The PDK used here is IHP SG13G2 with a modified .lib file: the timing, capacitance and power values were changed, while the .lef, .gds and wire RC files are unchanged. All results below are for the modified .lib, and differ from what the original PDK gives.

**src/rtl/relu_stream_ctrl.sv**
```systemverilog
// rtl/relu_stream_ctrl.sv - sequences vector reads through a WIDTH-lane ReLU unit into a destination buffer
// One vector per enabled cycle; a valid/mask/address pipeline tracks each vector until its write.
module relu_stream_ctrl #(
  parameter int WIDTH    = 8,
  parameter int ADDR_W   = 16,
  parameter int CNT_W    = 20,
  parameter int RELU_LAT = 1
) (
  input  logic                  clk,
  input  logic                  reset_n,
  input  logic                  clk_en,
  input  logic                  start,
  input  logic [CNT_W-1:0]      num_elems,
  input  logic [ADDR_W-1:0]     src_base,
  input  logic [ADDR_W-1:0]     dst_base,
  output logic                  busy,
  output logic                  done,
  output logic                  rd_en,
  output logic [ADDR_W-1:0]     rd_addr,
  input  logic [WIDTH*32-1:0]   rd_data,
  output logic [WIDTH*32-1:0]   relu_in_data,
  input  logic [WIDTH*32-1:0]   relu_out_data,
  output logic                  wr_en,
  output logic [ADDR_W-1:0]     wr_addr,
  output logic [WIDTH*32-1:0]   wr_data,
  output logic [WIDTH-1:0]      wr_mask
);

  // Stage 0 lines up with rd_data; stage RELU_LAT lines up with relu_out_data one cycle before the write.
  localparam int DEPTH = RELU_LAT + 1;

  typedef enum logic [1:0] {IDLE, ISSUE, DRAIN, FIN} state_t;

  state_t              state;
  logic [1:0]          rst_sync;
  logic                rst_n;
  logic [CNT_W:0]      nv_q;
  logic [CNT_W:0]      v_q;
  logic [WIDTH-1:0]    last_mask_q;
  logic [ADDR_W-1:0]   dst_ptr;
  logic [DEPTH-1:0]    pv;
  logic [WIDTH-1:0]    pm [DEPTH];
  logic [ADDR_W-1:0]   pa [DEPTH];

  logic [CNT_W:0]      nv_calc;
  logic [CNT_W-1:0]    rem_calc;
  logic [WIDTH-1:0]    last_mask_calc;
  logic                is_last;
  logic [WIDTH-1:0]    cur_mask;
  logic [WIDTH*32-1:0] in_masked;

  // Reset asserts asynchronously but releases two clocks later, aligned to clk.
  always_ff @(posedge clk or negedge reset_n) begin
    if (!reset_n) begin
      rst_sync <= 2'b00;
    end else begin
      rst_sync <= {rst_sync[0], 1'b1};
    end
  end

  assign rst_n = rst_sync[1];

  always_comb begin
    nv_calc  = ({1'b0, num_elems} + (CNT_W+1)'(WIDTH - 1)) / (CNT_W+1)'(WIDTH);
    rem_calc = num_elems % CNT_W'(WIDTH);
    last_mask_calc = '0;
    for (int k = 0; k < WIDTH; k++) begin
      last_mask_calc[k] = (rem_calc == '0) || (CNT_W'(k) < rem_calc);
    end
  end

  always_comb begin
    is_last  = ((v_q + (CNT_W+1)'(1)) == nv_q);
    cur_mask = is_last ? last_mask_q : '1;
  end

  // Lanes beyond the tensor end are forced to zero before they reach the ReLU unit.
  always_comb begin
    in_masked = '0;
    for (int k = 0; k < WIDTH; k++) begin
      in_masked[32*k +: 32] = pm[0][k] ? rd_data[32*k +: 32] : 32'h0;
    end
  end

  assign wr_data = relu_out_data;

  always_ff @(posedge clk or negedge rst_n) begin
    if (!rst_n) begin
      state        <= IDLE;
      busy         <= 1'b0;
      done         <= 1'b0;
      rd_en        <= 1'b0;
      rd_addr      <= '0;
      wr_en        <= 1'b0;
      wr_addr      <= '0;
      wr_mask      <= '0;
      relu_in_data <= '0;
      nv_q         <= '0;
      v_q          <= '0;
      last_mask_q  <= '0;
      dst_ptr      <= '0;
      pv           <= '0;
      for (int i = 0; i < DEPTH; i++) begin
        pm[i] <= '0;
        pa[i] <= '0;
      end
    end else if (clk_en) begin
      pv[0] <= rd_en;
      pm[0] <= cur_mask;
      pa[0] <= dst_ptr;
      for (int i = 1; i < DEPTH; i++) begin
        pv[i] <= pv[i-1];
        pm[i] <= pm[i-1];
        pa[i] <= pa[i-1];
      end

      if (pv[0]) begin
        relu_in_data <= in_masked;
      end

      wr_en   <= pv[DEPTH-1];
      wr_mask <= pv[DEPTH-1] ? pm[DEPTH-1] : '0;
      if (pv[DEPTH-1]) begin
        wr_addr <= pa[DEPTH-1];
      end

      case (state)
        IDLE: begin
          if (start) begin
            if (num_elems != '0) begin
              nv_q        <= nv_calc;
              last_mask_q <= last_mask_calc;
              v_q         <= '0;
              rd_addr     <= src_base;
              dst_ptr     <= dst_base;
              rd_en       <= 1'b1;
              busy        <= 1'b1;
              state       <= ISSUE;
            end else begin
              done  <= 1'b1;
              state <= FIN;
            end
          end
        end
        ISSUE: begin
          if (is_last) begin
            rd_en <= 1'b0;
            state <= DRAIN;
          end else begin
            v_q     <= v_q + (CNT_W+1)'(1);
            rd_addr <= rd_addr + ADDR_W'(1);
            dst_ptr <= dst_ptr + ADDR_W'(1);
          end
        end
        DRAIN: begin
          // Empty pipeline here means the final write is on the bus this cycle.
          if (pv == '0) begin
            busy  <= 1'b0;
            done  <= 1'b1;
            state <= FIN;
          end
        end
        FIN: begin
          done  <= 1'b0;
          state <= IDLE;
        end
        default: state <= IDLE;
      endcase
    end
  end

endmodule

```
**config.mk**
```make
export PLATFORM = ihp-sg13g2
export DESIGN_NAME = relu_stream_ctrl
export DESIGN_NICKNAME = d
export VERILOG_FILES = /design/src/rtl/relu_stream_ctrl.sv
export SDC_FILE = /design/constraint.sdc
export NUM_CORES = 1
export LEC_CHECK = 0
export BUFFER_PORTS_ARGS = -buffer_cell sg13g2_buf_2
export CORE_AREA = 18 18 368 371
export DETAILED_ROUTE_END_ITERATION = 16
export DIE_AREA = 0 0 386 389
export LIB_FILES = /design/modified/sg13g2_stdcell_typ_1p20V_25C.lib
export PLACE_DENSITY = 0.57
export RECOVER_POWER = 50
export SLEW_MARGIN = 20
export SYNTH_ARGS = -nofsm -noshare
export SYNTH_HDL_FRONTEND = slang
export SYNTH_SLANG_ARGS = --single-unit
```
**constraint.sdc**
```tcl
create_clock -name clk -period 14.9 [get_ports clk]
set_input_delay 2.98 -clock clk [delete_from_list [all_inputs] [get_ports clk]]
set_output_delay 2.98 -clock clk [all_outputs]
set_load 0.005 [all_outputs]
```
**ihp-sg13g2_excerpts/config.mk**
```make
# Excerpt of ihp-sg13g2/config.mk
# A value set with ?= is a default, which the design's own settings replace.
export DONT_USE_CELLS += \
sg13g2_lgcp_1 \
sg13g2_sighold \
sg13g2_slgcp_1 \
sg13g2_dfrbp_2
export CORE_MARGIN ?= 17.5
export PLACE_DENSITY ?= 0.65
export MIN_ROUTING_LAYER    ?= Metal2
export MAX_ROUTING_LAYER    ?= Metal5
```
**ihp-sg13g2_excerpts/tech.lef**
```lef
# Excerpt of ihp-sg13g2/lef/sg13g2_tech.lef
LAYER Metal1
  TYPE ROUTING ;
  DIRECTION HORIZONTAL ;
  PITCH 0.42 ;
  WIDTH 0.16 ;
END Metal1
LAYER Metal2
  TYPE ROUTING ;
  DIRECTION VERTICAL ;
  PITCH 0.48 ;
  WIDTH 0.20 ;
END Metal2
LAYER Metal3
  TYPE ROUTING ;
  DIRECTION HORIZONTAL ;
  PITCH 0.42 ;
  WIDTH 0.20 ;
END Metal3
LAYER Metal4
  TYPE ROUTING ;
  DIRECTION VERTICAL ;
  PITCH 0.48 ;
  WIDTH 0.20 ;
END Metal4
LAYER Metal5
  TYPE ROUTING ;
  DIRECTION HORIZONTAL ;
  PITCH 0.42 ;
  WIDTH 0.20 ;
END Metal5
# Excerpt of ihp-sg13g2/lef/sg13g2_stdcell.lef
SITE CoreSite
  CLASS CORE ;
  SIZE 0.48 BY 3.78 ;
END CoreSite
```
**ihp-sg13g2_excerpts/setRC.tcl**
```tcl
# Excerpt of ihp-sg13g2/setRC.tcl
# Resistance in kohm and capacitance in pF, per um of wire. Final timing uses extracted values instead.
set_layer_rc -layer Metal2 -resistance 2.53519E-03 -capacitance 1.69121E-04
set_layer_rc -layer Metal3 -resistance 1.54329E-03 -capacitance 1.82832E-04
set_layer_rc -layer Metal4 -resistance 6.31424E-04 -capacitance 1.66454E-04
set_layer_rc -layer Metal5 -resistance 6.84051E-04 -capacitance 8.57431E-05
set_wire_rc -signal -resistance 2.07259E-03 -capacitance 1.73072E-04
set_wire_rc -clock -resistance 2.48603E-03 -capacitance 1.44812E-04
```
**ihp-sg13g2_excerpts/modified/cells.lib**
```liberty
/* modified .lib: these are not the original PDK's values */
/* An excerpt, not the whole library; the values are the modified ones that the flow read. Cells:
   for some kinds of gate, the type with the most total area after synthesis (run 1). Some cells of
   the worst setup path after synthesis (run 1) are included. Delay tables are given for some arcs
   of that path, cut to the rows and columns near its slews and loads. The other tables are samples,
   cut to their first index points. Other cells, attributes and tables are omitted. */
/* /design/modified/sg13g2_stdcell_typ_1p20V_25C.lib (modified) */
library (sg13g2_stdcell_typ_1p20V_25C) {
  delay_model : table_lookup;
  capacitive_load_unit (1,pf);
  leakage_power_unit : "1pW";
  time_unit : "1ns";
  voltage_unit : "1V";
  input_threshold_pct_fall : 50;
  input_threshold_pct_rise : 50;
  nom_voltage : 1.2;
  output_threshold_pct_fall : 50;
  output_threshold_pct_rise : 50;
  slew_lower_threshold_pct_fall : 20;
  slew_lower_threshold_pct_rise : 20;
  slew_upper_threshold_pct_fall : 80;
  slew_upper_threshold_pct_rise : 80;
  power_lut_template (POWER_7x7ds1) {
    variable_1 : input_transition_time;
    variable_2 : total_output_net_capacitance;
  }
  lu_table_template (TIMING_DELAY_7x7ds1) {
    variable_1 : input_net_transition;
    variable_2 : total_output_net_capacitance;
  }
  power_lut_template (passive_POWER_7x1ds1) {
    variable_1 : input_transition_time;
  }
  cell (sg13g2_a21o_1) {
    area : 12.7008;
    cell_leakage_power : 94.9776;
    pin (X) {
      direction : "output";
      function : "((A1*A2)+B1)";
      timing () {
        related_pin : "A1";
        timing_sense : positive_unate;
        timing_type : combinational;
        cell_rise (TIMING_DELAY_7x7ds1) {
          index_1 ("0.0186, 0.0966, 0.174");
          index_2 ("0.001, 0.0234, 0.039");
          values ( \
            "0.0444228, 0.083303, 0.10751", \
            "0.0641537, 0.103102, 0.127298", \
            "0.0781369, 0.117703, 0.141918" \
          );
        }
      }
    }
    pin (A1) {
      direction : "input";
      capacitance : 0.00296216;
      rise_capacitance : 0.00295388;
      fall_capacitance : 0.00297046;
    }
    pin (A2) {
      direction : "input";
      capacitance : 0.00306;
      rise_capacitance : 0.00310802;
      fall_capacitance : 0.00301198;
    }
    pin (B1) {
      direction : "input";
      capacitance : 0.00286848;
      rise_capacitance : 0.0029386;
      fall_capacitance : 0.00279837;
    }
  }
  cell (sg13g2_and3_1) {
    area : 12.7008;
    cell_leakage_power : 85.064;
    pin (X) {
      direction : "output";
      function : "(A*B*C)";
      timing () {
        related_pin : "A";
        timing_sense : positive_unate;
        timing_type : combinational;
        cell_rise (TIMING_DELAY_7x7ds1) {
          index_1 ("0.0186, 0.0966, 0.174");
          index_2 ("0.001, 0.0234, 0.039");
          values ( \
            "0.0683243, 0.125786, 0.159198", \
            "0.092492, 0.150342, 0.183972", \
            "0.110085, 0.169102, 0.202749" \
          );
        }
      }
    }
    pin (A) {
      direction : "input";
      capacitance : 0.00319501;
      rise_capacitance : 0.00318604;
      fall_capacitance : 0.00320397;
    }
    pin (B) {
      direction : "input";
      capacitance : 0.00316816;
      rise_capacitance : 0.00322123;
      fall_capacitance : 0.00311509;
    }
    pin (C) {
      direction : "input";
      capacitance : 0.00317832;
      rise_capacitance : 0.00324653;
      fall_capacitance : 0.00311012;
    }
  }
  cell (sg13g2_buf_1) {
    area : 7.2576;
    cell_leakage_power : 93.7694;
    pin (X) {
      direction : "output";
      function : "A";
      timing () {
        related_pin : "A";
        timing_sense : positive_unate;
        timing_type : combinational;
        cell_fall (TIMING_DELAY_7x7ds1) {
          index_1 ("0.0186, 0.0966, 0.174");
          index_2 ("0.001, 0.0234, 0.039");
          values ( \
            "0.0469015, 0.096023, 0.127069", \
            "0.0760784, 0.126501, 0.157606", \
            "0.0938247, 0.145483, 0.176685" \
          );
        }
      }
    }
    pin (A) {
      direction : "input";
      capacitance : 0.00285187;
      rise_capacitance : 0.00288884;
      fall_capacitance : 0.0028149;
    }
  }
  cell (sg13g2_dfrbpq_1) {
    area : 48.9888;
    cell_leakage_power : 403.308;
    pin (Q) {
      direction : "output";
      function : "IQ";
      timing () {
        related_pin : "CLK";
        timing_sense : non_unate;
        timing_type : rising_edge;
        cell_rise (TIMING_DELAY_7x7ds1) {
          index_1 ("0.0186, 0.0966");
          index_2 ("0.001, 0.0234, 0.039");
          values ( \
            "0.134428, 0.190538, 0.22779", \
            "0.166739, 0.223344, 0.260695" \
          );
        }
      }
    }
    pin (CLK) {
      direction : "input";
      capacitance : 0.00329592;
      rise_capacitance : 0.00353353;
      fall_capacitance : 0.00301871;
      internal_power () {
        rise_power (passive_POWER_7x1ds1) {
          index_1 ("0.0186, 0.0966, 0.174");
          values ( \
            "0.0102735, 0.00991427, 0.00993882" \
          );
        }
      }
    }
    pin (D) {
      direction : "input";
      capacitance : 0.00168935;
      rise_capacitance : 0.00167734;
      fall_capacitance : 0.00170137;
    }
    pin (RESET_B) {
      direction : "input";
      capacitance : 0.00605313;
      rise_capacitance : 0.00606494;
      fall_capacitance : 0.00604327;
    }
    ff (IQ,IQN) {
      clear : "RESET_B'";
      clocked_on : "CLK";
      next_state : "D";
    }
  }
  cell (sg13g2_inv_1) {
    area : 5.4432;
    cell_leakage_power : 46.6224;
    pin (Y) {
      direction : "output";
      function : "!(A)";
      timing () {
        related_pin : "A";
        timing_sense : negative_unate;
        timing_type : combinational;
        cell_rise (TIMING_DELAY_7x7ds1) {
          index_1 ("0.0186, 0.0966, 0.174");
          index_2 ("0.001, 0.0234");
          values ( \
            "0.0108993, 0.0449954", \
            "0.0211117, 0.0675109", \
            "0.0262134, 0.0853459" \
          );
        }
      }
    }
    pin (A) {
      direction : "input";
      capacitance : 0.00295347;
      rise_capacitance : 0.00300678;
      fall_capacitance : 0.00290018;
    }
  }
  cell (sg13g2_mux2_1) {
    area : 18.144;
    cell_leakage_power : 221.705;
    pin (X) {
      direction : "output";
      function : "(!S*A0)+(S*A1)";
      timing () {
        related_pin : "A0";
        timing_sense : positive_unate;
        timing_type : combinational;
        cell_rise (TIMING_DELAY_7x7ds1) {
          index_1 ("0.0186, 0.0966, 0.174");
          index_2 ("0.001, 0.0234, 0.039");
          values ( \
            "0.055989, 0.106037, 0.137495", \
            "0.081157, 0.13144, 0.162967", \
            "0.0982836, 0.1492, 0.180828" \
          );
        }
      }
    }
    pin (A0) {
      direction : "input";
      capacitance : 0.00328105;
      rise_capacitance : 0.00333115;
      fall_capacitance : 0.00323093;
    }
    pin (A1) {
      direction : "input";
      capacitance : 0.00340384;
      rise_capacitance : 0.00345374;
      fall_capacitance : 0.00335394;
    }
    pin (S) {
      direction : "input";
      capacitance : 0.00595937;
      rise_capacitance : 0.00601398;
      fall_capacitance : 0.00590476;
    }
  }
  cell (sg13g2_nand2_1) {
    area : 7.2576;
    cell_leakage_power : 39.8103;
    pin (Y) {
      direction : "output";
      function : "!(A*B)";
      timing () {
        related_pin : "A";
        timing_sense : negative_unate;
        timing_type : combinational;
        cell_rise (TIMING_DELAY_7x7ds1) {
          index_1 ("0.0186, 0.0966");
          index_2 ("0.001, 0.0234");
          values ( \
            "0.0143123, 0.054722", \
            "0.0275345, 0.0815932" \
          );
        }
      }
      internal_power () {
        related_pin : "B";
        rise_power (POWER_7x7ds1) {
          index_1 ("0.0186, 0.0966");
          index_2 ("0.001, 0.0234");
          values ( \
            "0.00222505, 0.00239335", \
            "0.00205104, 0.00223807" \
          );
        }
      }
    }
    pin (A) {
      direction : "input";
      capacitance : 0.00386715;
      rise_capacitance : 0.00392304;
      fall_capacitance : 0.00381125;
    }
    pin (B) {
      direction : "input";
      capacitance : 0.00399068;
      rise_capacitance : 0.00414868;
      fall_capacitance : 0.00383267;
    }
  }
  cell (sg13g2_nor2_1) {
    area : 7.2576;
    cell_leakage_power : 50.5833;
    pin (Y) {
      direction : "output";
      function : "!(A+B)";
      timing () {
        related_pin : "A";
        timing_sense : negative_unate;
        timing_type : combinational;
        cell_rise (TIMING_DELAY_7x7ds1) {
          index_1 ("0.0186, 0.0966, 0.174");
          index_2 ("0.001, 0.0234, 0.039");
          values ( \
            "0.0293635, 0.121042, 0.183887", \
            "0.0459274, 0.142828, 0.205885", \
            "0.0549276, 0.161837, 0.225698" \
          );
        }
      }
    }
    pin (A) {
      direction : "input";
      capacitance : 0.00297987;
      rise_capacitance : 0.00295194;
      fall_capacitance : 0.0030078;
    }
    pin (B) {
      direction : "input";
      capacitance : 0.00286068;
      rise_capacitance : 0.00293291;
      fall_capacitance : 0.00278843;
    }
  }
  cell (sg13g2_o21ai_1) {
    area : 9.072;
    cell_leakage_power : 56.988;
    pin (Y) {
      direction : "output";
      function : "!((A1+A2)*B1)";
      timing () {
        related_pin : "A1";
        timing_sense : negative_unate;
        timing_type : combinational;
        cell_rise (TIMING_DELAY_7x7ds1) {
          index_1 ("0.0186, 0.0966, 0.174");
          index_2 ("0.001, 0.0234, 0.039");
          values ( \
            "0.0414417, 0.138649, 0.20521", \
            "0.0591159, 0.15874, 0.225477", \
            "0.0706081, 0.175934, 0.242915" \
          );
        }
      }
      internal_power () {
        related_pin : "B1";
        rise_power (POWER_7x7ds1) {
          index_1 ("0.0186, 0.0966, 0.174");
          index_2 ("0.001, 0.0234, 0.039");
          values ( \
            "0.00188149, 0.00245205, 0.00244358", \
            "0.0017111, 0.00218983, 0.00223313", \
            "0.00187584, 0.00202912, 0.00218061" \
          );
        }
      }
    }
    pin (A1) {
      direction : "input";
      capacitance : 0.00300068;
      rise_capacitance : 0.00308312;
      fall_capacitance : 0.00291824;
    }
    pin (A2) {
      direction : "input";
      capacitance : 0.00297313;
      rise_capacitance : 0.00313951;
      fall_capacitance : 0.00280676;
    }
    pin (B1) {
      direction : "input";
      capacitance : 0.00285657;
      rise_capacitance : 0.00293666;
      fall_capacitance : 0.00277648;
    }
  }
  cell (sg13g2_or3_1) {
    area : 12.7008;
    cell_leakage_power : 91.4423;
    pin (X) {
      direction : "output";
      function : "(A+B+C)";
      timing () {
        related_pin : "A";
        timing_sense : positive_unate;
        timing_type : combinational;
        cell_rise (TIMING_DELAY_7x7ds1) {
          index_1 ("0.0186, 0.0966");
          index_2 ("0.001, 0.0234");
          values ( \
            "0.040025, 0.0819621", \
            "0.065374, 0.107556" \
          );
        }
      }
    }
    pin (A) {
      direction : "input";
      capacitance : 0.00254235;
      rise_capacitance : 0.00255271;
      fall_capacitance : 0.00253199;
    }
    pin (B) {
      direction : "input";
      capacitance : 0.00247708;
      rise_capacitance : 0.00251309;
      fall_capacitance : 0.00244106;
    }
    pin (C) {
      direction : "input";
      capacitance : 0.00235502;
      rise_capacitance : 0.0024494;
      fall_capacitance : 0.00226064;
    }
  }
  cell (sg13g2_tiehi) {
    area : 7.2576;
    cell_leakage_power : 50.5175;
    pin (L_HI) {
      direction : "output";
      function : "1";
    }
  }
  cell (sg13g2_xnor2_1) {
    area : 14.5152;
    cell_leakage_power : 99.3312;
    pin (Y) {
      direction : "output";
      function : "!(A^B)";
      timing () {
        related_pin : "A";
        timing_sense : non_unate;
        timing_type : combinational;
        cell_rise (TIMING_DELAY_7x7ds1) {
          index_1 ("0.0186, 0.0966, 0.174");
          index_2 ("0.001, 0.0234");
          values ( \
            "0.0407971, 0.139811", \
            "0.0614534, 0.163937", \
            "0.0742854, 0.184775" \
          );
        }
      }
    }
    pin (A) {
      direction : "input";
      capacitance : 0.00758942;
      rise_capacitance : 0.00763422;
      fall_capacitance : 0.00754461;
    }
    pin (B) {
      direction : "input";
      capacitance : 0.00686922;
      rise_capacitance : 0.00689797;
      fall_capacitance : 0.00684046;
    }
  }
}
```
# results with the modified .lib
-- Word level (Yosys, flattened, before mapping)
Index checks and enable logic that the tools add are counted.
- bits in registers: 417
- output and inout port bits: 556
- logic and storage cells: 101
- add/sub/neg operators: 4
- $lt $le $gt $ge: 8
- equal/unequal tests: 10
- mux-type cells: 37
- reduce and logical (&&, ||, !) cells: 23
- operators by type and width (kind ; count):
    2-to-1 mux 32 bit ; 8
    2-to-1 mux 16 bit ; 6
    case mux 16 bit (2 select lines) ; 2
    2-to-1 mux 21 bit ; 3
    case mux 21 bit (2 select lines) ; 1
    adder 16 x 1 -> 16 bit (second input constant) ; 2
    adder 20 x 3 -> 21 bit (second input constant) ; 1
    adder 21 x 1 -> 21 bit (second input constant) ; 1
    == test 21 x 18 -> 1 bit ; 1
    logical NOT 20 bit ; 1
    AND reduction 5 bit ; 4
    nonzero test 20 bit ; 1
    2-to-1 mux 8 bit ; 2
    < comparator 3 bit (first input constant) ; 4
    inequality test 2 bit (second input constant) ; 6
    logical OR 1 bit ; 8
    2-to-1 mux 2 bit ; 4
    case mux 2 bit (4 select lines) ; 1
    AND reduction 4 bit ; 2
    2-to-1 mux 1 bit ; 7
    < comparator 1 x 3 -> 1 bit (first input constant) ; 2
    < comparator 2 x 3 -> 1 bit (first input constant) ; 2
    == test 2 bit (second input constant) ; 2
    logical NOT 2 bit ; 2
    6 further kinds ; 9

-- Depth between registers and ports, before layout
Gate-level depths: netlist (run 1).
- word-level depth: 4
- mapped depth: 16
- depth with buffers taken out: 8

-- Worst setup path before layout (run 1)
Ideal clock, no wire load.
- kind: in2out
- from: input port relu_out_data[0]
- to: output port wr_data[0]
- arrival time: 3029 ps
- required time: 11920 ps
- slack: 8891 ps
- stages on the path: 1
- buffers on the path: 1
- path through: buf_1
- RTL lines (what ; line ; text):
    from (decl) ; 22 ; input logic [WIDTH*32-1:0] relu_out_data,
    to (decl) ; 25 ; output logic [WIDTH*32-1:0] wr_data,
No word-level cell between the ends.

-- Final worst setup path (run 1)
- from: input port relu_out_data[81]
- to: output port wr_data[81]
No word-level cell between the ends.

-- Use of the excerpt's cells after synthesis (run 1)
- instances and area (library cell ; count ; area (um2)):
    dfrbpq_1 ; 417 ; 20428.3
    nand2_1 ; 583 ; 4231.2
    o21ai_1 ; 372 ; 3374.8
    buf_1 ; 413 ; 2997.4
    mux2_1 ; 64 ; 1161.2
    xnor2_1 ; 27 ; 391.9
    inv_1 ; 63 ; 342.9
    a21o_1 ; 23 ; 292.1
    nor2_1 ; 34 ; 246.8
    and3_1 ; 17 ; 215.9
    or3_1 ; 4 ; 50.8
    tiehi ; 1 ; 7.3
    types not in the excerpt (21) ; 311 ; 3330.3
    all cells ; 2329 ; 37070.9

-- Worst setup path after synthesis (run 1), arc by arc
Ideal clock, no wire load.
- kind: in2out
- input arrival: 2.9800 ns
- arcs (library cell ; arc ; edges ; slew at the input (ns) ; fanout ; output load (pF) ; cell delay (ns)):
    buf_1 ; A to X ; fall to fall ; 0.0000 ; 1 ; 0.0050 ; 0.0487
- arrival time: 3.0287 ns
- required time: 11.9200 ns
- slack: 8.8913 ns

# results with the modified .lib
==> impl.org, run 1 <==
** STA
- On the final layout, the worst clock skew is 0.00864 ns.
- Of the available clock period, the critical path in the final layout requires 40.0%.
- Final-layout setup total negative slack :: 0 ns
- Setup violations remaining at the end of the flow were counted as 0.
- Counting I/O delays and the setup requirement, the final critical path takes 5.96 ns.
- The max-fanout violation count is 0.
- RSZ-0062 raised after global routing :: no
- Static timing analysis puts the maximum clock frequency at approximately 0.17 GHz.
- Pins Over Slew Limit :: 0
- Worst slew slack as a fraction of its limit :: roughly 83%
- Final Hold Fails :: 0
- At the pin with the least slew margin, the transition time is ~0.42 ns.

** GRT
- Largest net degree at the start of global routing :: 9
- The via count of the first global-routing pass is between 15000 and 20000.
- The total overflow left after global routing is 0.
- The first global-routing pass estimated roughly 160000 um of wire.
- Initial antenna violation count :: 0
- Total Routing Usage GR :: roughly a tenth

** Synth
- Distinct cell type count of the synthesized netlist :: 33
- For this run, the number of Yosys warnings is 1.
- Synthesis inferred approximately 420 register bits.
- In this run the cell area of the synthesized design comes to 0.0371 sq mm.
- Yosys attributes the largest share of cell area to dfrbpq_1 (55%), nand2_1 (11%), o21ai_1 (9.1%).
- Area share of the leading cell type in the synthesized netlist :: 55.1%
- For this run, the leading register cell type out of synthesis is dfrbpq_1.
- Summing the sequential cell areas from Yosys gives 55.1% of the chip area.
- Average footprint of a synthesized cell :: between 15 and 20 sq um
- Leading cell type by number of instances after synthesis :: nand2_1
- Top cells by count, synth :: nand2_1 (583), dfrbpq_1 (417), buf_1 (413), o21ai_1 (372), nand3_1 (70)
- Synthesis produced 2329 cells.
- When the netlist entered floorplanning its net count stood at slightly below 3000.
- Library cell occupying the most area in the post-synthesis netlist :: dfrbpq_1

** Routing
- Summing over every cut layer, the via total after detailed routing is roughly 17000.
- Detail-routed via count per cell :: just over 6
- WL Metal3 :: roughly 60000 um
- Post-route DRC violation count :: 0
- Mean routed wirelength per cell :: 41.7 um
- After the first detailed-routing iteration, the DRC count stood at between 800 and 900.
- The detail route stage leaves a number of antenna-violating nets equal to 0.
- The routed design has roughly 120000 um of wire.
- In the detailed route, the total length drawn on Metal4 is around 1900 um.
- The detailed router put a total of ~54000 um of wire on Metal2.
- Drt first pass iters :: 4

** CTS
- In this run the deepest clock path goes through 3 buffers.
- The later pin in the worst-skew pair is clocked with a latency of approximately 0.28 ns.
- CTS resizes :: 0
- Clock-pin slew of the registers on the worst-case setup and hold paths :: about 0.020 ns
- CTS Root Buffer Type :: buf_16
- H-tree lvl count :: 3
- Number of setup buffers added after CTS :: 0
- CTS tree :: done
- For this design, the CTS-stage hold fixing added 0 buffers.
- In this run, CTS created clock tree buffers numbering between 60 and 70.
- The tree built by TritonCTS fans out to about 420 sinks.

** Worst setup path
- Crit path capture type :: output pin
- In this run the critical register-to-register path is captured at v_q[1].
- Reg2reg setup slack :: around 13 ns
- Number of logic stages on the critical path including buffering :: 0
- Required time at the worst-slack endpoint :: between 10 and 15 ns
- The number of cells on the worst reg-to-reg path is 11.
- Category of the most critical setup path :: input pin to output pin
- Worst Path Max Fanout :: 1
- The startpoint identified for the worst register-to-register timing path is v_q[2].
- Critical Path AT :: 2.98 ns
- STA classifies the critical path startpoint as an input pin.

** Placement
- Routability congestion estimate :: roughly 0.7
- Summed over all nets, the half-perimeter wirelength after detailed placement is 99700 um.
- The count of buffers added on input and output ports is a little over 600.
- Summing all placed instances gives a cell area of just over 0.04 sq mm.

** Run
- Max-cap violations in this run came to 0.

** Power
- Sequential cells account for 48.8% of the total power.
- Sw Share :: between 20 and 25%
- Summed over all nets, the switching power comes to between 1 and 1.5 mW.
- Power density over cell area :: between 90 and 100 mW/mm^2
- The share of total power dissipated in combinational logic is between 20% and 30%.
- The clock network burns 29.2% of the power.
- Cell internal pwr :: roughly 3.2 mW
- Summed over all cells, the static leakage comes to between 4000 and 5000 nW.
- The worst-case IR drop observed on VDD is ~4.2 mV.
- Overall power :: 4.29 mW

** Floorplan
- The floorplan step set the die width to between 300 and 400 um.
- Number of tap cells added at floorplan :: 0
- Core area :: approximately 0.12 sq mm
- The floorplan has between 90 and 100 rows.
- Boundary pin count :: ~1100
- For this configuration, the core starts out at a cell density of roughly 30%.
- Die Footprint :: about 0.15 sq mm
- Die height :: slightly below 400 um

** Worst hold path
- Worst min-delay path startpoint :: rst_sync[0]
- Destination of the worst hold path :: rst_sync[1]
- The tightest min-delay check is of the register to register type.
- Worst hold path stage count :: 0

** Final layout
- Counting the fill cells in the layout gives a little under 8000.
- Final Instance Area :: about 0.044 sq mm
- Antenna Diode Count :: 0
- Of the cells placed in the final design, the portion with a size suffix greater than 1 is ~18%.
- Relative to the synthesized area, the layout overhead comes to 17.5%.
- Final net count :: roughly 3400

** Outcome
- Status :: completed
## flip-flops by register name, summed over array words and instances, names as in the netlist
signal / count
relu_in_data: 256
wr_en: 1
dst_ptr: 16
busy: 1
rd_addr: 16
rd_en: 1
nv_q: 18
last_mask_q: 8
pv: 2
pa: 32
done: 1
state: 2
pm: 16
rst_sync: 2
wr_mask: 8
v_q: 21
wr_addr: 16
## power by group through the flow
stage | clock, mW | combinational (mW) | sequential (mW)
2_1_floorplan | 0 | 0.562 | 2.10
3_3_place_gp | 0 | 0.986 | 2.10
3_5_place_dp | 0 | 0.991 | 2.11
4_1_cts | 1.26 | 0.995 | 2.10
5_1_grt | 1.30 | 1.04 | 2.13
6_report | 1.25 | 0.942 | 2.09
## metrics by stage
stage | hold WS, ns | cells | setup slack [ns] | utilization, %
detailed placement | 0.167 | 2741 | 8.91 | 33.3
global placement | 0.159 | 2741 | 8.91 | 33.3
floorplan | 0.158 | 2329 | 7.62 | -
global route | 0.179 | 2808 | 8.92 | 35.5
finish | 0.174 | 2808 | 8.94 | 35.5
CTS | 0.175 | 2808 | 8.91 | 35.7
## cells in the final DEF, fill, tap and decap left out, types with 21 or more instances in the layout
master      n
dfrbpq_1  417
inv_1      63
nand2_1   583
nor3_1     24
nand2b_1   21
o21ai_1   372
mux2_1     64
buf_16     66
nor2_1     34
xnor2_1    27
buf_2     426
a21o_1     23
a22oi_1    25
nand3_1    70
buf_1     440
a21oi_1    23
## kinds of logic after synthesis
kind of cell / Yosys count / synth area share, %
AOI/OAI and AO/OA: 446 / 11.3
xor gates and xnor gates: 40 / 1.57
buffers and inverters: 516 / 10.5
DFF: 417 / 55.1
muxes: 64 / 3.13
other: 1 / 0.0196
and+or+nand+nor: 845 / 18.3
## area by class of cell
type	count	area (sq um)	area share [%]
tie	1	7.26	0.0167
sequential	417	20400	46.9
inverter	63	343	0.787
timing repair buffer	865	7050	16.2
multi-input combinational	1395	12700	29.2
clock buffer	67	3000	6.89
## how the worst max path moves through the flow
stage | start | to | slack, ns
after global placement | relu_out_data[81] | wr_data[81] | 8.91
after CTS | relu_out_data[81] | wr_data[81] | 8.91
final | relu_out_data[81] | wr_data[81] | 8.94
after detailed placement | relu_out_data[81] | wr_data[81] | 8.91
after global routing | relu_out_data[81] | wr_data[81] | 8.92
after floorplan | rst_sync[1] | busy | 7.62
## per-layer routing
| layer | GRT usage [%] | share of wire [%] |
|---|---|---|
| Metal3 | 17.9 | 51 |
| Metal2 | 20.2 | 46 |
| Metal4 | 0.135 | 1.6 |
| Metal5 | 0.775 | 2.1 |
No activity file was read; power rests on OpenSTA's default activity.
==> inputs of run 2 (changes only) <==
Settings changed: ABC_AREA set to 1, CORE_AREA 18 18 368 371 to 18 18 365 368, DIE_AREA 0 0 386 389 to 0 0 383 386, PLACE_DENSITY 0.57 to 0.59.
Clock period 14.9 ns to 5 ns, I/O delays scaled along.
# results with the modified .lib
==> impl.org, run 2 <==
** Floorplan
- Cell row count :: 92
- Core area :: 0.121 sq mm
- Die Footprint :: about 0.15 sq mm
- The initial utilization of the core area, before any placement, comes to approximately 30%.
- Boundary pin count :: 1124
- Horizontal extent of the die :: 383 um
- Die height :: 386 um
- Number of tap cells added at floorplan :: 0

** Worst setup path
- The worst register-to-register path begins at v_q[0].
- For the worst setup path, the data arrival time is ~2.8 ns.
- The worst setup path is launched from a register.
- Crit path capture type :: register
- Of all nets on the critical path, the largest fanout is 8.
- Category of the most critical setup path :: register to register
- Worst reg-to-reg path cell count :: 20
- Reg2reg setup slack :: roughly 2.4 ns
- Required time at the worst-slack endpoint :: 5.17 ns
- Reg-to-Reg End :: dst_ptr[15]

** Power
- Power density over cell area :: about 240 mW/mm^2
- The analysis attributes to cell leakage a power of approximately 4300 nW.
- Largest voltage drop on the vdd net :: between 8 and 9 mV

** STA
- Final period utilization :: a little over half
- The count of pins over their slew limit was 0.
- Time the final worst path needs with I/O delays and setup :: about 2.6 ns
- RSZ-0062 raised after global routing :: no
- Setup slack closes at between 2 and 2.5 ns.
- Setup violations remaining at the end of the flow were counted as 0.
- Clock Skew :: 0.0132 ns
- The worst pin sits at a relative slew slack of about four fifths.
- Max-fanout violation count :: 0
- Least-Margin Pin Slew :: 0.482 ns
- Final-layout setup total negative slack :: 0 ns
- Final Hold Fails :: 0
- Achievable clock frequency :: about 0.38 GHz

** CTS
- CTS Root Buffer Type :: buf_16
- Clock-pin slew of the registers on the worst-case setup and hold paths :: approximately 0.02 ns
- Number of buffers created by CTS :: 62
- Hold repair after CTS inserted 0 buffers.
- The clock reaches the later pin of the worst-skew pair after 0.28 ns.
- The clock net in this run drives a total of around 420 sinks.
- H-tree lvl count :: 3
- Number of setup buffers added after CTS :: 0
- Buffer depth of the longest clock path :: 3
- CTS resizes :: 0
- CTS tree :: done

** Routing
- Total number of vias :: around 17000
- WL Metal3 :: 61300 um
- Dividing the detail-routed wire length by the instance count gives 40.1 um.
- Initial detailed-routing violation count :: between 900 and 1000
- Length of routed wiring on Metal2 :: about 54000 um
- In the routed layout, each cell is associated on average with a via count of between 5 and 6.
- The first detailed-routing pass ran for 5 iterations.
- Routed wire length :: 119000 um
- In the routed design, unresolved DRC markers number 0.
- The highest metal layer carrying signal wires in the routed design is Metal5.
- Antenna-violating nets left :: 0
- In the detailed route, the total length drawn on Metal4 is 2620 um.

** Final layout
- Final Non-Filler Cells :: 2967
- Register name with the most flops :: relu_in_data
- Total area of multi-input combinational cells :: a little over 0.01 sq mm
- 0 antenna diodes ended up in the layout.
- Number of fillers in the final layout :: around 7900
- In the layout the commonest cells are nand2_1 (482), buf_1 (477), inv_1 (447).
- The largest registers in the layout are relu_in_data (256), pa (32), v_q (21).
- The library cell used most frequently in the layout, excluding fill and tap cells, is nand2_1.
- Reg area :: 0.0204 sq mm
- The register with the most flip-flops in the layout has around 260 of them.
- Synth-to-layout area growth :: 18.5%
- Fraction of layout cells with a size suffix above 1 :: around 16%
- At the end of the flow, the number of nets in the layout was 3532.

** Run
- Maxcap violations :: 0

** GRT
- Largest net degree at the start of global routing :: 9
- The first global-routing pass estimated around 160000 um of wire.
- For this run the aggregate overflow at the end of global routing stands at 0.
- The number of antenna violations at the first check in global routing came to 0.
- Number of global-route vias before repair :: around 18000
- Total Routing Usage GR :: approximately 10%

** Worst hold path
- Worst min-delay path startpoint :: rst_sync[0]
- Counting instances, the worst hold path has a depth of 0.
- The worst hold path belongs to the class register to register.
- For hold timing, the worst endpoint is rst_sync[1].

** Synth
- Top cells by count, synth :: nand2_1 (482), inv_1 (447), dfrbpq_1 (417), buf_1 (349), o21ai_1 (338)
- The netlist uses 30 different library cells.
- Leading cell type by number of instances after synthesis :: nand2_1
- Primary FF master, synth :: dfrbpq_1
- Synth Instances :: between 2000 and 2500
- Counting every net in the synthesized netlist gives about 3000.
- Synthesis inferred around 420 register bits.
- The cell area that synthesis handed to floorplanning was ~0.036 sq mm.
- Cells taking the most area after synthesis :: dfrbpq_1 (57%), nand2_1 (9.7%), o21ai_1 (8.5%)
- For this run, the register share of the synthesized area comes to roughly 57%.
- The synthesized design spends more area on one cell type than any other, namely dfrbpq_1.
- Each instance of the synthesized netlist takes up on average 14.8 sq um.
- Synthesis warning total :: 1
- Summed over its instances, the top area cell type makes up between 50 and 60% of the synthesized netlist area.

** Outcome
- The run finished with clean final reports.

** Placement
- The congestion estimate from routability-driven global placement came to between 0.7 and 0.8.
- Count of buffers from port buffering :: between 600 and 700
- At the placement stage, the worst setup path has a slack of approximately 2.2 ns.
- Once detailed placement completed, the half-perimeter wirelength came to between 100000 and 150000 um.
- Placed cells :: just under 3000
[run 2: area by class of cell]
type	count	area share (%)
inverters	447	5.69
multi-input cells	1217	24.1
clock buffers	67	7.03
tie cells	1	0.0170
repair buffers	818	15.3
flip-flops and latches	417	47.8
[run 2: where the power goes]
group	internal (mW)	switching (mW)	total [mW]
Clock	2.56	1.18	3.74
Combinational	0.645	0.871	1.52
Sequential	4.82	0.264	5.08
Total	8.02	2.31	10.3
[run 2: critical path: stages, from the launching register on]
cell      delay (ns)
dfrbpq_1        0.24
nand2_2         0.06
nor3_2          0.09
nand4_1         0.13
nor3_2          0.08
nand4_1         0.15
nor3_2          0.14
nand4_1         0.17
nor2_2          0.07
nand2_1         0.04
nand2_1         0.03
inv_1           0.02
nor3_1          0.07
nand3_1         0.12
a21oi_2         0.11
buf_1           0.22
buf_1           0.23
buf_1           0.21
buf_1           0.26
nand2_1         0.06
nand2_1         0.03
[run 2: cell families (layout without fill, tap and decap cells)]
family / after synthesis / count (layout) / synth area share (%)
simple gates: 768 / 768 / 16.9
other cells: 1 / 1 / 0.0201
flops: 417 / 417 / 56.6
xor+xnor: 11 / 11 / 0.443
compound gates: 434 / 434 / 11.0
buf+inv: 809 / 1332 / 14.8
mux: 4 / 4 / 0.201
[run 2: how the worst max path moves through the flow]
stage                 start          end  cells after the start
6_report             v_q[0]  dst_ptr[15]                     20
4_1_cts              v_q[0]  dst_ptr[15]                     19
3_3_place_gp   num_elems[0]  dst_ptr[15]                     16
2_1_floorplan   rst_sync[1]         busy                      0
5_1_grt              v_q[0]  dst_ptr[15]                     20
3_5_place_dp   num_elems[0]  dst_ptr[15]                     16
[run 2: layer usage]
metal	up-vias	track usage, %
Metal1	8642	-
Metal2	8071	21.0
Metal3	336	18.8
Metal4	24	0.414
Metal5	-	0.240
[run 2: through the flow]
| stage | area, sq um | util (%) | hold WS, ns | power [mW] |
|---|---|---|---|---|
| 4_1_cts | 43200 | 35.9 | 0.168 | 10.4 |
| 5_1_grt | 42700 | 35.5 | 0.170 | 10.7 |
| 6_report | 42700 | 35.5 | 0.167 | 10.3 |
| 3_5_place_dp | 40200 | 33.4 | 0.163 | 6.70 |
| 3_3_place_gp | 40200 | 33.4 | 0.160 | 6.69 |
| 2_1_floorplan | 36100 | - | 0.158 | 6.17 |
==> inputs of run 3 (changes only) <==
Clock period 5 ns to 2.26 ns, I/O delays scaled along.
# results with the modified .lib
==> impl.org, run 3 (synthesized netlist as in run 2, its figures left out) <==
** Placement
- Placed cells :: 2916
- Routability congestion estimate :: between 0.7 and 0.8
- In this run the tool buffered the top-level ports with just over 600 buffer cells.
- Post-DP HPWL :: 103000 um

** Routing
- Using the TritonRoute via totals, the vias-per-cell ratio works out to 5.69.
- Summed over all layers, the routed wires come to roughly 120000 um.
- WL Metal3 :: roughly 62000 um
- Once detail routing completed, the nets flagged for antenna violations numbered 0.
- The highest metal layer carrying signal wires in the routed design is Metal5.
- In the final routing, the length of wire on Metal2 measures ~55000 um.
- In the routed design, unresolved DRC markers number 0.
- The routed layout has between 15000 and 20000 vias.
- Wire segments on Metal4 add up to approximately 2200 um in the final route.
- Drt first pass iters :: 5
- The first routing iteration left 826 violations.
- Dividing the detail-routed wire length by the instance count gives ~40 um.

** CTS
- After clock tree synthesis, the clock-pin slew on the worst setup and hold paths is around 0.020 ns.
- CTS resizes :: 0
- Number of buffers inserted by hold repair at cts :: 0
- The cell sitting at the root of the clock tree is a buf_16.
- In this run the post-CTS setup repair buffer count came out at 0.
- CTS tree :: done
- The later pin in the worst-skew pair is clocked with a latency of around 0.28 ns.
- Number of buffers created by CTS :: 62
- No sink is reached through more buffers than the 3 on the longest clock path.
- CTS saw 417 sinks.
- In this run the number of H-tree levels came out at 3.

** GRT
- Entering global routing, the biggest net connects 9 pins.
- For this run, the total global-route usage over all layers was measured as approximately a tenth.
- The number of antenna violations at the first check in global routing came to 0.
- The via count of the first global-routing pass is ~18000.
- Remaining global-route overflow :: 0
- The first global-routing pass estimated approximately 160000 um of wire.

** Worst setup path
- STA classifies the critical path endpoint as a register.
- Worst Path Max Fanout :: 8
- Nature of the critical path startpoint :: register
- The signal on the critical path passes through nand2_2, nor3_2, nand4_1, nor3_2, nand4_1, nor3_2, nand4_1, nor2_2, nand2_1, nand2_1, inv_1, nor3_1, nand3_1, a21oi_2, buf_8, buf_4, nand2_2, nand2_1.
- Required time at the worst-slack endpoint :: about 2.4 ns
- On the critical path, the stage with the largest delay is an instance of dfrbpq_1.
- At the worst endpoint, the arrival time is around 2.2 ns.
- Category of the most critical setup path :: register to register
- Delay of the slowest cell on the worst path :: approximately 0.25 ns

** Run
- Maxcap violations :: 0

** STA
- Least-Margin Pin Slew :: roughly 0.44 ns
- For the final database, setup skew stands at approximately 0.016 ns.
- Setup repair after global routing left no endpoint under its margin.
- Pins Over Slew Limit :: 0
- Dividing the final minimum period by the clock period gives about nine tenths.
- In the final timing run, aggregate negative setup slack is 0 ns.
- Max-fanout violation count :: 0
- In this run the tightest slew margin relative to its limit is roughly 80%.
- The number of hold violations in the final report was 0.
- Static timing analysis puts the maximum clock frequency at approximately 0.5 GHz.
- Final count of negative-setup-slack endpoints :: 0
- Time the final worst path needs with I/O delays and setup :: roughly 2.0 ns

** Floorplan
- Number of tap cells added at floorplan :: 0
- Once the floorplan was initialized, standard cells occupied around 30% of the core.
- For this design the top-level I/O count stands at roughly 1100.
- The initialized floorplan defines 92 standard-cell rows.
- The die is about 380 um wide.
- The die is roughly 390 um tall.
- Core area :: about 0.12 sq mm
- The die covers 0.148 sq mm.

** Final layout
- In the layout the commonest cells are buf_2 (544), nand2_1 (482), inv_1 (447).
- The register with the most flip-flops in the layout has ~260 of them.
- Antenna Diode Count :: 0
- The library cell used most frequently in the layout, excluding fill and tap cells, is buf_2.
- Register name with the most flops :: relu_in_data
- The finished layout holds about 3000 standard cells, fillers aside.
- Final net count :: about 3500
- Synth-to-layout area growth :: 20.0%
- Fraction of layout cells with a size suffix above 1 :: 22.7%
- In the final layout, the registers with the most flip-flops are relu_in_data (256), pa (32), v_q (21).

** Power
- Largest voltage drop on the vdd net :: approximately 17 mV
- In this run the power density over the cells is 533 mW/mm^2.
- Leakage power total :: approximately 4300 nW
- Overall power :: 23.1 mW

** Outcome
- Status :: completed

** Worst hold path
- Type of the worst min-delay path :: register to register
==> run 3: final timing paths <==
kind,start,endpoint,slack [ns],depth (start not counted)
setup / recovery,v_q[0],dst_ptr[1],0.25,18
hold / removal,rst_sync[0],rst_sync[1],0.16,0
setup reg to reg,v_q[0],dst_ptr[1],0.25,18
hold reg to reg,rst_sync[0],rst_sync[1],0.16,0
max in group asynchronous,rst_sync[1],pa[0],0.93,4
min in group asynchronous,reset_n,rst_sync[1],0.35,1
==> run 3: worst max-delay path: cells and delay by family (launching register included) <==
kind | cells | cell delay [ns]
compound gates | 1 | 0.16
buf+inv | 3 | 0.28
flops | 1 | 0.25
simple gates | 14 | 1.23
==> run 3: metrics by stage <==
step	cell area (sq um)	setup WS (ns)	hold slack, ns	util, %
after floorplan	36100	-1.57	0.158	-
final	43300	0.251	0.163	35.9
after detailed placement	40400	0.254	0.161	33.6
after CTS	43400	0.254	0.166	36.1
after global routing	43300	0.0505	0.166	35.9
after global placement	40400	0.285	0.160	33.6
==> run 3: cell type report <==
class / count / area, sq um
clock buffers: 67 / 3000
inverters: 447 / 2430
fillers: 7806 / 77200
tie cells: 1 / 7.26
flip-flops and latches: 417 / 20400
repair buffers: 834 / 7100
multi-input cells: 1217 / 10300
==> run 3: where the power goes <==
part | switching, mW | internal [mW]
clock | 2.62 | 5.66
sequential | 0.565 | 10.7
combinational | 1.97 | 1.59
total | 5.15 | 17.9
==> run 3: per-layer routing <==
layer,track usage [%],vias up
Metal4,0.456,20
Metal3,18.9,215
Metal1,-,8673
Metal2,21.2,8064
Metal5,0.329,-
